--- src/rtl/addsub_pkg.sv ---
// Shared types and constants for the add/sub result stage.
// Flag bit positions, saturation limits and the result entry record.
package addsub_pkg;

  localparam int NFLAGS = 4;
  localparam int FLAG_Z = 0;
  localparam int FLAG_N = 1;
  localparam int FLAG_C = 2;
  localparam int FLAG_V = 3;

  localparam int MAX_W     = 64;
  localparam int DEF_WIDTH = 16;

  typedef enum logic [1:0] {
    OCC_EMPTY,
    OCC_PARTIAL,
    OCC_FULL
  } occ_e;

  typedef struct packed {
    logic [DEF_WIDTH-1:0] data;
    logic [NFLAGS-1:0]    flags;
  } res_entry_t;

  // Largest positive two's complement value of width w.
  function automatic logic [MAX_W-1:0] sat_max(input int w);
    return (MAX_W'(1) << (w - 1)) - MAX_W'(1);
  endfunction

  // Most negative two's complement value of width w.
  function automatic logic [MAX_W-1:0] sat_min(input int w);
    return MAX_W'(1) << (w - 1);
  endfunction

endpackage

--- src/rtl/addsub_result_stage_fifo.sv ---
// Synchronous circular FIFO with valid/ready on both sides.
// Ports: push_* (write side), pop_* (read side, head shown from mem).
module result_fifo
  import addsub_pkg::*;
#(
  parameter int W     = 20,
  parameter int DEPTH = 2
) (
  input  logic         clk,
  input  logic         rst_n,
  input  logic         push_valid,
  output logic         push_ready,
  input  logic [W-1:0] push_data,
  output logic         pop_valid,
  input  logic         pop_ready,
  output logic [W-1:0] pop_data
);

  localparam int AW = $clog2(DEPTH);
  localparam int CW = AW + 1;
  localparam logic [CW-1:0] FULL_C = CW'(DEPTH);

  logic [W-1:0]  mem_q [DEPTH];
  logic [W-1:0]  mem_d [DEPTH];
  logic [AW-1:0] wr_ptr_q, wr_ptr_d;
  logic [AW-1:0] rd_ptr_q, rd_ptr_d;
  logic [CW-1:0] count_q, count_d;
  occ_e          occ;
  logic          push;
  logic          pop;

  always_comb begin
    occ = OCC_PARTIAL;
    unique case (1'b1)
      (count_q == '0):     occ = OCC_EMPTY;
      (count_q == FULL_C): occ = OCC_FULL;
      default:             occ = OCC_PARTIAL;
    endcase
  end

  // Ready depends on registered occupancy only.
  assign push_ready = (occ != OCC_FULL);
  assign pop_valid  = (occ != OCC_EMPTY);
  assign push       = push_valid && push_ready;
  assign pop        = pop_valid && pop_ready;
  // Empty FIFO still shows the last slot, never X.
  assign pop_data   = mem_q[rd_ptr_q];

  always_comb begin
    mem_d    = mem_q;
    wr_ptr_d = wr_ptr_q;
    rd_ptr_d = rd_ptr_q;
    count_d  = count_q;
    if (push) begin
      mem_d[wr_ptr_q] = push_data;
      wr_ptr_d        = wr_ptr_q + 1'b1;
    end
    if (pop) begin
      rd_ptr_d = rd_ptr_q + 1'b1;
    end
    unique case ({push, pop})
      2'b10:   count_d = count_q + 1'b1;
      2'b01:   count_d = count_q - 1'b1;
      default: count_d = count_q;
    endcase
  end

  always_ff @(posedge clk or negedge rst_n) begin
    if (!rst_n) begin
      for (int i = 0; i < DEPTH; i++) begin
        mem_q[i] <= '0;
      end
      wr_ptr_q <= '0;
      rd_ptr_q <= '0;
      count_q  <= '0;
    end else begin
      mem_q    <= mem_d;
      wr_ptr_q <= wr_ptr_d;
      rd_ptr_q <= rd_ptr_d;
      count_q  <= count_d;
    end
  end

endmodule

--- src/rtl/addsub_result_stage.sv ---
// Result stage after the CLA add/sub: flags, saturation, sticky V, FIFO.
// Ports: in_* from adder, out_*/res_data/flag_* to writeback, sticky_v.
module addsub_result_stage
  import addsub_pkg::*;
#(
  parameter int WIDTH = 16,
  parameter int DEPTH = 2
) (
  input  logic             clk,
  input  logic             rst_n,
  input  logic             in_valid,
  output logic             in_ready,
  input  logic [WIDTH-1:0] sum,
  input  logic             cout,
  input  logic             a_msb,
  input  logic             b_msb,
  input  logic             as,
  input  logic             sat_en,
  input  logic             clr_sticky,
  output logic             out_valid,
  input  logic             out_ready,
  output logic [WIDTH-1:0] res_data,
  output logic             flag_z,
  output logic             flag_n,
  output logic             flag_c,
  output logic             flag_v,
  output logic             sticky_v
);

  localparam int EW = WIDTH + NFLAGS;
  localparam logic [MAX_W-1:0] SMAX = sat_max(WIDTH);
  localparam logic [MAX_W-1:0] SMIN = sat_min(WIDTH);

  logic              b_eff;
  logic              v;
  logic              c;
  logic              sat;
  logic [WIDTH-1:0]  res;
  logic [NFLAGS-1:0] flags;
  logic [EW-1:0]     wr_entry;
  logic [EW-1:0]     rd_entry;
  logic              accept;
  logic              sticky_q, sticky_d;

  always_comb begin
    b_eff = b_msb ^ as;
    v     = (a_msb == b_eff) && (sum[WIDTH-1] != a_msb);
    // Carry on add, borrow on subtract.
    c     = cout ^ as;
    sat   = sat_en && v;
    res   = sum;
    if (sat) begin
      res = a_msb ? SMIN[WIDTH-1:0] : SMAX[WIDTH-1:0];
    end
    flags         = '0;
    flags[FLAG_Z] = (res == '0);
    flags[FLAG_N] = res[WIDTH-1];
    flags[FLAG_C] = c;
    flags[FLAG_V] = v;
    wr_entry      = {res, flags};
  end

  assign accept = in_valid && in_ready;

  result_fifo #(
    .W     (EW),
    .DEPTH (DEPTH)
  ) u_fifo (
    .clk        (clk),
    .rst_n      (rst_n),
    .push_valid (in_valid),
    .push_ready (in_ready),
    .push_data  (wr_entry),
    .pop_valid  (out_valid),
    .pop_ready  (out_ready),
    .pop_data   (rd_entry)
  );

  assign res_data = rd_entry[EW-1:NFLAGS];
  assign flag_z   = rd_entry[FLAG_Z];
  assign flag_n   = rd_entry[FLAG_N];
  assign flag_c   = rd_entry[FLAG_C];
  assign flag_v   = rd_entry[FLAG_V];

  // Set beats clear when both happen together.
  always_comb begin
    sticky_d = sticky_q;
    if (clr_sticky) begin
      sticky_d = 1'b0;
    end
    if (accept && v) begin
      sticky_d = 1'b1;
    end
  end

  always_ff @(posedge clk or negedge rst_n) begin
    if (!rst_n) begin
      sticky_q <= 1'b0;
    end else begin
      sticky_q <= sticky_d;
    end
  end

  assign sticky_v = sticky_q;

endmodule

--- config.mk ---
export PLATFORM = asap7
export DESIGN_NAME = addsub_result_stage
export DESIGN_NICKNAME = d
export VERILOG_FILES = /design/src/rtl/addsub_pkg.sv /design/src/rtl/addsub_result_stage_fifo.sv /design/src/rtl/addsub_result_stage.sv
export SDC_FILE = /design/constraint.sdc
export NUM_CORES = 1
export LEC_CHECK = 0
export BUFFER_PORTS_ARGS = -buffer_cell BUFx2_ASAP7_75t_R
export CAP_MARGIN = 20
export CORE_UTILIZATION = 58
export CORNER = BC
export CTS_BUF_LIST = BUFx2_ASAP7_75t_R BUFx4_ASAP7_75t_R BUFx8_ASAP7_75t_R
export CTS_CLUSTER_DIAMETER = 5
export DETAILED_ROUTE_END_ITERATION = 6
export HOLD_SLACK_MARGIN = 6.0
export PLACE_DENSITY = 0.9
export SLEW_MARGIN = 30
export SYNTH_ARGS = -nofsm -noshare
export SYNTH_HDL_FRONTEND = slang
export SYNTH_SLANG_ARGS = --single-unit
export TNS_END_PERCENT = 30
--- constraint.sdc ---
# times in ps, capacitances in fF
create_clock -name clk -period 220 [get_ports clk]
set_input_delay 22 -clock clk [delete_from_list [all_inputs] [get_ports clk]]
set_output_delay 22 -clock clk [all_outputs]
set_load 0.5 [all_outputs]
==> qor.yml, run 1 <==
postRouteAntennaNets: 0
area_growth_syn_to_layout_pct: 20.3
cts_root_buffer: "BUFx2"
die_h_um: 9.76
grt_pass1_wl_um: 1020
cts_tree: "built"
syn_avg_cell_area_um2: 0.138
nNetsFinal: 371
wirelength_um: 609
startpoint_type: "register"
rows: 28
die-area_um2: 95.2
crit_path_cell_trace: "INVx1 > AO21x1 > OR2x2 > BUFx3 > NAND2x1 > OA21x2"
yosys-top-cells-area: "DFFASRHQNx1 (47%), OA21x2 (17%), NAND2x1 (15%)"
hold_path_class: "input port to async pin"
grt_pass1_vias: 2382
drc: 0
post_drt_wl_per_cell_um: 1.51
synth-seq-cells: 43
gp_congestion: 0.550
fp.dieW_um: 9.76
slew_headroom: 0.558
ctsResizeCount: 0
leakage_nw: 20.8
cpPeakStageDelay_ps: 56
clock_latency_ps: 38
drive_gt1_frac: 0.384
worstPathRequired_ps: 247
cts_hold_buf: 3
status: "finished clean"
synth_top_area_frac: 0.467
drt-pass1-iter-count: 3
syn_inst: 253
num_antenna_cells: 0
port_buffers: 48
maxCapViolCount: 0
fmax_ghz: 5.27
rsz0062_at_grt: "false"
period_needed_ps: 190
dp_hpwl_um: 459
grt_overflow_total: 0
grt_max_degree: 44
path_clk_slew_ps: 27
ys_types: 26
cts_max_level: 2
gr-usage-all-layers: 0.0815
path_class: "register to register"
avgViaCountPerCell: 6.05
cts_inserted_buffers: 5
timing.final.crit_share: 0.863
finalSetupViolCount: 0
arrival_ps: 217
fin_ws_ps: 30.1
slew_violations: 0
path_max_fanout: 21
yosysSeqAreaShare: 0.467
ios: 49
fin_skew_ps: 2.16
initial_utilization: 0.598
drt_iter0_drc: 25
yosysTopAreaCell: "DFFASRHQNx1"
setup_tns_ps: 0
pre_cts_ws_ps: 34.8
cts_setup_buffers: 0
worst_slew_pin_slew_ps: 141
total_power_mw: 1.49
ir_drop_mv: 8.89
final-hold-violation-count: 0
cts_max_path_buffers: 2
cp_slowest_cell: "DFFASRHQNx1"
cts_sinks: 43
netlist_area_um2: 34.9
core_area_um2: 58.4
yosysWarnings: 1
power_density_nw_per_um2: 35400
crit_path_end_kind: "register"
num_vias: 2432
[flip-flops by register name, summed over array words and instances, names as in the netlist]
| signal | flops |
|---|---|
| u_fifo.rd_ptr_q | 1 |
| sticky_v | 1 |
| u_fifo.wr_ptr_q | 1 |
| u_fifo.mem_q | 38 |
| u_fifo.count_q | 2 |
[critical path, delay by kind of cell (launching register included)]
| family | cells | cell delay (ps) |
|---|---|---|
| DFF | 1 | 56 |
| buffers and inverters | 2 | 41 |
| AOI/OAI and AO/OA | 2 | 39 |
| and+or+nand+nor | 2 | 34 |
[final timing paths]
| path | slack (ps) | to | depth (start not counted) | startpoint |
|---|---|---|---|---|
| max | 30 | u_fifo.mem_q[38] | 6 | u_fifo.count_q[1] |
| min | 3 | u_fifo.mem_q[24] | 1 | rst_n |
| max reg2reg | 30 | u_fifo.mem_q[38] | 6 | u_fifo.count_q[1] |
| min reg2reg | 49 | u_fifo.mem_q[10] | 2 | u_fifo.mem_q[10] |
| max in group asynchronous | 185 | u_fifo.mem_q[18] | 1 | rst_n |
| min in group clk | 10 | u_fifo.mem_q[35] | 3 | sum[11] |
[power by group]
| part | switching [mW] | leakage [nW] | total (mW) | internal (mW) |
|---|---|---|---|---|
| registers | 0.108 | 5.20 | 0.598 | 0.490 |
| clock network | 0.0907 | 0.337 | 0.135 | 0.0439 |
| logic | 0.320 | 15.3 | 0.754 | 0.434 |
| total | 0.519 | 20.8 | 1.49 | 0.968 |
[layout by cell type (no fill, tap or decap)]
cell	count
NAND3x1	1
OR2x2	2
INVx2	1
AND2x2	2
TIEHIx1	43
AND4x1	1
NOR2x1	1
AO32x1	2
BUFx3	8
AND3x1	1
OR5x1	1
OA21x2	57
NAND2x1	61
AND3x2	1
INVx1	29
XNOR2x2	2
OAI21x1	5
OR4x1	4
DFFASRHQNx1	43
OR4x2	1
AO21x1	18
BUFx2	58
XNOR2x1	1
OR3x1	2
XOR2x2	1
[synth_stat cells]
library cell,count
NAND2x1,61
OA21x2,57
DFFASRHQNx1,43
INVx1,29
AO21x1,18
BUFx2,9
OAI21x1,5
BUFx3,4
OR4x1,4
AND2x2,2
AO32x1,2
BUFx4f,2
OR2x2,2
OR3x1,2
XNOR2x2,2
AND3x1,1
AND3x2,1
AND4x1,1
BUFx6f,1
NAND3x1,1
NOR2x1,1
OR4x2,1
OR5x1,1
TIEHIx1,1
XNOR2x1,1
XOR2x2,1
[metrics by stage]
stage / utilization / hold WS (ps) / cell area, µm² / cells
floorplan: - / 5.10 / 36.7 / 295
global placement: 0.706 / 38.6 / 41.2 / 391
detailed placement: 0.706 / 39.0 / 41.2 / 391
CTS: 0.719 / 7.12 / 42.0 / 402
global route: 0.719 / 6.81 / 42.0 / 402
finish: 0.719 / 2.52 / 42.0 / 402
[cells by family (layout without fill, tap and decap cells)]
family,Yosys count,after routing,synth area share
flip-flops,43,43,0.467
XOR/XNOR,4,4,0.0188
buffers and inverters,45,96,0.0760
AO/OA/AOI/OAI,82,82,0.235
other,1,43,0.00125
AND/OR/NAND/NOR,78,78,0.202
[final cells by class]
| type | instances | area (µm²) |
|---|---|---|
| clock inverter | 1 | 0.0583 |
| timing repair buffer | 59 | 4.42 |
| sequential | 43 | 16.3 |
| fill | 334 | 16.4 |
| inverter | 29 | 1.27 |
| tie | 43 | 1.88 |
| clock buffer | 7 | 0.510 |
| tap | 56 | 1.63 |
| multi-input combinational | 164 | 15.9 |
[metal layers]
metal	part of all wire	vias up	wire length, µm	global-route usage
M1	-	957	-	-
M2	0.34	1296	206	0.163
M6	0	0	0	0
M4	0.087	35	53	0.0261
M3	0.51	144	313	0.172
M5	0.057	0	35	0.0356
M7	0	-	0	0
Power figures use the tool's default switching activity.
==> inputs of run 2 (changes only) <==
--- a/config.mk
+++ b/config.mk
@@ -7,13 +7,13 @@
 export LEC_CHECK = 0
 export BUFFER_PORTS_ARGS = -buffer_cell BUFx2_ASAP7_75t_R
 export CAP_MARGIN = 20
-export CORE_UTILIZATION = 58
+export CORE_UTILIZATION = 55
 export CORNER = BC
 export CTS_BUF_LIST = BUFx2_ASAP7_75t_R BUFx4_ASAP7_75t_R BUFx8_ASAP7_75t_R
 export CTS_CLUSTER_DIAMETER = 5
 export DETAILED_ROUTE_END_ITERATION = 6
 export HOLD_SLACK_MARGIN = 6.0
-export PLACE_DENSITY = 0.9
+export PLACE_DENSITY = 0.87
 export SLEW_MARGIN = 30
 export SYNTH_ARGS = -nofsm -noshare
 export SYNTH_HDL_FRONTEND = slang
==> qor.yml, run 2 (synthesis gave the netlist of run 1 again) <==
status: "finished clean"
final_cell_mix: "NAND2x1 (61), BUFx2 (58), OA21x2 (57), DFFASRHQNx1 (43), TIEHIx1 (43)"
grt_pass1_vias: 2388  # +0.25%
gp_congestion: 0.542  # -1.3%
die_h_um: 9.97  # +2.1%
cts_inserted_buffers: 5  # unchanged
post_drt_wl_per_cell_um: 1.53  # +1.1%
slew_headroom: 0.556  # -0.00255
period_needed_ps: 192  # +2.20 ps
cpPeakStageDelay_ps: 56  # about the same
worst_slew_pin_slew_ps: 142  # +0.815 ps
hold_path_end: "u_fifo.mem_q[12]"
gr-usage-all-layers: 0.0806  # -0.000893
area_growth_syn_to_layout_pct: 20.8
final-hold-violation-count: 0  # unchanged
port_buffers: 48  # unchanged
cts_tree: "built"
path_class: "register to register"
path_max_fanout: 10  # -52%
rsz0062_at_grt: "false"
r2r-start: "u_fifo.count_q[1]"
num_antenna_cells: 0  # unchanged
critPathBufInv: 2  # unchanged
timing.final.crit_share: 0.873  # +0.00998
fin_skew_ps: 2.86  # +0.703 ps
cp_top_family: "flip-flops"
drc: 0  # unchanged
worstPathRequired_ps: 246  # about the same
grt_pass1_wl_um: 1040  # +2.3%
cts_root_buffer: "BUFx2"
dp_hpwl_um: 471  # +2.5%
wirelength_um: 619  # +1.6%
postRouteAntennaNets: 0  # unchanged
ir_drop_mv: 6.77  # -24%
reg_top3: "u_fifo.mem_q (38), u_fifo.count_q (2)"
pre_cts_ws_ps: 33.5  # -1.25 ps
startpoint_type: "register"
avgViaCountPerCell: 6.02  # -0.50%
finalSetupViolCount: 0  # unchanged
rows: 29  # +3.6%
die-area_um2: 99.3  # +4.3%
grt_overflow_total: 0  # unchanged
cts_sinks: 43  # unchanged
ctsResizeCount: 0  # unchanged
setup_tns_ps: 0  # unchanged
drt_iter0_drc: 21  # -16%
fp.dieW_um: 9.97  # +2.1%
largest_register: "u_fifo.mem_q"
cp_slowest_cell: "DFFASRHQNx1"
leakage_nw: 21.1  # +1.3%
whs_path_depth: 3
drive_gt1_frac: 0.384  # unchanged
largest_reg_flops: 38  # unchanged
arrival_ps: 218  # +2 ps
initial_utilization: 0.562  # -0.0363
core_area_um2: 62.2  # +6.5%
fmax_ghz: 5.21  # -1.1%
reg2reg_to: "u_fifo.mem_q[25]"
fin_ws_ps: 27.9  # -2.20 ps
r2r_slack_ps: 28  # -2 ps
reg2regPathDepth: 6  # unchanged
power_density_nw_per_um2: 35200  # -0.67%
slew_violations: 0  # unchanged
maxCapViolCount: 0  # unchanged
grt_max_degree: 44  # unchanged
ios: 49  # unchanged
drt-pass1-iter-count: 3  # unchanged
cts_max_level: 2  # unchanged
hold_start: "in_valid"
clock_latency_ps: 38  # about the same
crit_path_cell_trace: "INVx1 > AO21x1 > OR2x2 > BUFx3 > NAND2x1 > OA21x2"
num_vias: 2432  # unchanged
cts_max_path_buffers: 2  # unchanged
path_clk_slew_ps: 25  # -2 ps
crit_path_end_kind: "register"
total_power_mw: 1.48  # -0.19%
holdWs_ps: 10.8  # +8.24 ps
hold_path_class: "input port to register"
mostFrequentLayoutCell: "NAND2x1"
nNetsFinal: 373  # +0.54%
==> run 2: per-layer routing <==
metal / GRT usage / vias to the layer above / wire [µm]
M1: - / 959 / -
M2: 0.164 / 1310 / 215
M3: 0.169 / 123 / 320
M4: 0.0251 / 36 / 48
M5: 0.0347 / 2 / 34
M6: 0 / 2 / 0
M7: 0 / - / 0
==> run 2: layout make-up <==
class,instances,area (µm²)
inverter,29,1.27
timing repair buffer,61,4.69
sequential,43,16.3
fill,354,20.0
tie,43,1.88
tap,58,1.69
clock buffer,6,0.437
multi-input combinational,164,15.9
==> run 2: power breakdown <==
part           total (mW)  internal (mW)  switching (mW)
clock network       0.123         0.0367          0.0860
logic               0.764          0.441           0.322
registers           0.598          0.490           0.108
==> run 2: tightest hold or removal path: cells and delay by family <==
kind / cells / cell delay [ps]
buffers and inverters: 1 / 15
AND/OR/NAND/NOR: 1 / 14
AO/OA/AOI/OAI: 1 / 12
==> run 2: worst max path at each step <==
stage	from	to	slack [ps]	cells after the start
after floorplan	u_fifo.count_q[1]	u_fifo.mem_q[17]	40	7
final	u_fifo.count_q[1]	u_fifo.mem_q[25]	28	6
after detailed placement	u_fifo.count_q[1]	u_fifo.mem_q[25]	34	6
after global placement	u_fifo.count_q[1]	u_fifo.mem_q[24]	38	6
after global routing	u_fifo.rd_ptr_q	res_data[12]	24	4
after CTS	u_fifo.count_q[1]	u_fifo.mem_q[25]	29	6
==> run 2: metrics by stage <==
step           utilization  instances  area (µm²)
2_1_floorplan            -        295        36.7
3_3_place_gp         0.667        394        41.5
3_5_place_dp         0.667        394        41.5
4_1_cts              0.677        403        42.1
5_1_grt              0.679        404        42.2
6_report             0.679        404        42.2
==> run 2: timing repair <==
item | CTS | global route
hold endpoints to repair | 1 | 1
setup buffers | 0 | 0
hold buffers | 3 | 1
==> inputs of run 3 (changes only) <==
==> constraint.sdc (replaced) <==
# times in ps, capacitances in fF
create_clock -name clk -period 195 [get_ports clk]
set_input_delay 19.5 -clock clk [delete_from_list [all_inputs] [get_ports clk]]
set_output_delay 19.5 -clock clk [all_outputs]
set_load 0.5 [all_outputs]
==> qor.yml, run 3 (synthesis gave the netlist of run 1 again) <==
status: "finished clean"
slew_violations: 0  # unchanged
num_vias: 2527  # +3.9%
fin_skew_ps: 4.13  # +1.27 ps
reg_top3: "u_fifo.mem_q (38), u_fifo.count_q (2)"
power_density_nw_per_um2: 39800  # +13%
utilization: 0.691  # +0.0124
cpPeakStageDelay_ps: 47  # -9 ps
path_max_fanout: 20  # +10
wirelength_um: 627  # +1.3%
worstPathRequired_ps: 176  # -70 ps
final_area_um2: 43.0  # +1.8%
core_area_um2: 62.2  # unchanged
reg2regPathDepth: 6  # unchanged
postRouteAntennaNets: 0  # unchanged
ir_drop_mv: 9.34  # +38%
grt_overflow_total: 0  # unchanged
fmax_ghz: 5.36
die-area_um2: 99.3  # unchanged
die_h_um: 9.97  # unchanged
period_needed_ps: 187
reg2reg_to: "u_fifo.mem_q[18]"
crit_path_cell_trace: "BUFx3 > NAND2x1 > OA21x2 > BUFx2"
worst_slew_pin_slew_ps: 140  # -1.79 ps
drt_iter0_drc: 46  # +120%
cts_inserted_buffers: 5  # unchanged
drc: 0  # unchanged
dp_hpwl_um: 449  # -4.6%
port_buffers: 48  # unchanged
fp.dieW_um: 9.97  # unchanged
final_cell_mix: "BUFx2 (64), NAND2x1 (61), OA21x2 (57), DFFASRHQNx1 (43), TIEHIx1 (43)"
cts_sinks: 43  # unchanged
r2r-start: "u_fifo.count_q[1]"
startpoint_type: "register"
cts_tree: "built"
cts_root_buffer: "BUFx2"
area_growth_syn_to_layout_pct: 23.1
hold_start: "sum[10]"
path_class: "register to output pin"
cts_max_path_buffers: 2  # unchanged
fillers: 366  # +3.4%
crit_path_end_kind: "output pin"
finalSetupViolCount: 0  # unchanged
num_antenna_cells: 0  # unchanged
grt_max_degree: 44  # unchanged
final-hold-violation-count: 0  # unchanged
largest_register: "u_fifo.mem_q"
post_drt_wl_per_cell_um: 1.51  # -1.2%
arrival_ps: 167  # -51 ps
place_area_um2: 41.5  # about the same
slew_headroom: 0.561  # +0.00559
grt_pass1_wl_um: 1040  # unchanged
rows: 29  # unchanged
setup_tns_ps: 0  # unchanged
drt-pass1-iter-count: 2  # -1
cts_max_level: 2  # unchanged
cp_slowest_cell: "DFFASRHQNx1"
gr-usage-all-layers: 0.0809  # +0.000315
multi_input_comb_area_um2: 15.9  # unchanged
nNetsFinal: 381  # +2.1%
maxCapViolCount: 0  # unchanged
leakage_nw: 21.6  # +2.6%
hold_path_end: "u_fifo.mem_q[14]"
ios: 49  # unchanged
rsz0062_at_grt: "false"
largest_reg_flops: 38  # unchanged
drive_gt1_frac: 0.402  # +0.0173
hold_path_class: "input port to register"
clock_latency_ps: 41  # +2 ps
whs_path_depth: 3  # unchanged
grt_pass1_vias: 2499  # +4.6%
holdWs_ps: 7.38  # -3.38 ps
initial_utilization: 0.562  # unchanged
r2r_slack_ps: 22  # -6 ps
timing.final.crit_share: 0.958
mostFrequentLayoutCell: "BUFx2"
path_clk_slew_ps: 30  # +5 ps
gp_congestion: 0.516  # -4.8%
avgViaCountPerCell: 6.10  # +1.4%
regArea_um2: 16.3  # unchanged
run 3: cell count changes in the layout (fill, tap and decap cells not counted), sizes merged:
cell,previous run,this run
BUF,67,75
INV,29,31
run 3: final cells by class:
cell class / instances / area share
clock buffer: 6 / 0.0126
clock inverter: 2 / 0.00305
inverter: 29 / 0.0295
multi-input combinational: 164 / 0.370
sequential: 43 / 0.379
tap: 58 / 0.0394
tie: 43 / 0.0438
timing repair buffer: 69 / 0.122
run 3: timing repair:
item,in CTS,in global routing
hold buffers,8,3
resized for setup,0,0
setup buffers,0,0
hold endpoints to repair,22,6
run 3: critical path, delay by kind of cell (launching register included):
kind / cells / cell delay [ps]
AO/OA/AOI/OAI: 1 / 17
buffers and inverters: 2 / 43
flip-flops: 1 / 47
AND/OR/NAND/NOR: 1 / 16
run 3: per-layer routing:
layer / GRT usage / routed length [µm] / vias to the layer above
M7: 0 / 0 / -
M3: 0.177 / 335 / 132
M2: 0.154 / 201 / 1380
M5: 0.0326 / 34 / 0
M6: 0 / 0 / 0
M4: 0.0300 / 56 / 37
M1: - / - / 978
run 3: how the worst max path moves through the flow:
| stage | slack, ps | start | cells after the start | end |
|---|---|---|---|---|
| 6_report | 8 | u_fifo.rd_ptr_q | 4 | res_data[13] |
| 5_1_grt | 1 | u_fifo.rd_ptr_q | 4 | res_data[13] |
| 4_1_cts | 8 | u_fifo.rd_ptr_q | 4 | res_data[14] |
| 3_5_place_dp | 25 | as | 6 | u_fifo.mem_q[20] |
| 3_3_place_gp | 27 | as | 6 | u_fifo.mem_q[20] |
| 2_1_floorplan | 15 | u_fifo.count_q[1] | 7 | u_fifo.mem_q[17] |
run 3: metrics by stage:
step | power [mW] | instances | setup WS [ps]
6_report | 1.71 | 414 | 8.28
5_1_grt | 1.77 | 414 | 0.968
4_1_cts | 1.71 | 411 | 8.45
3_5_place_dp | 1.54 | 395 | 24.9
3_3_place_gp | 1.53 | 395 | 27.4
2_1_floorplan | 1.35 | 295 | 15.4
run 3: power by group:
part	internal [mW]	leakage (nW)	switching [mW]
clock	0.0625	0.451	0.110
combinational	0.499	16.0	0.366
sequential	0.553	5.20	0.117
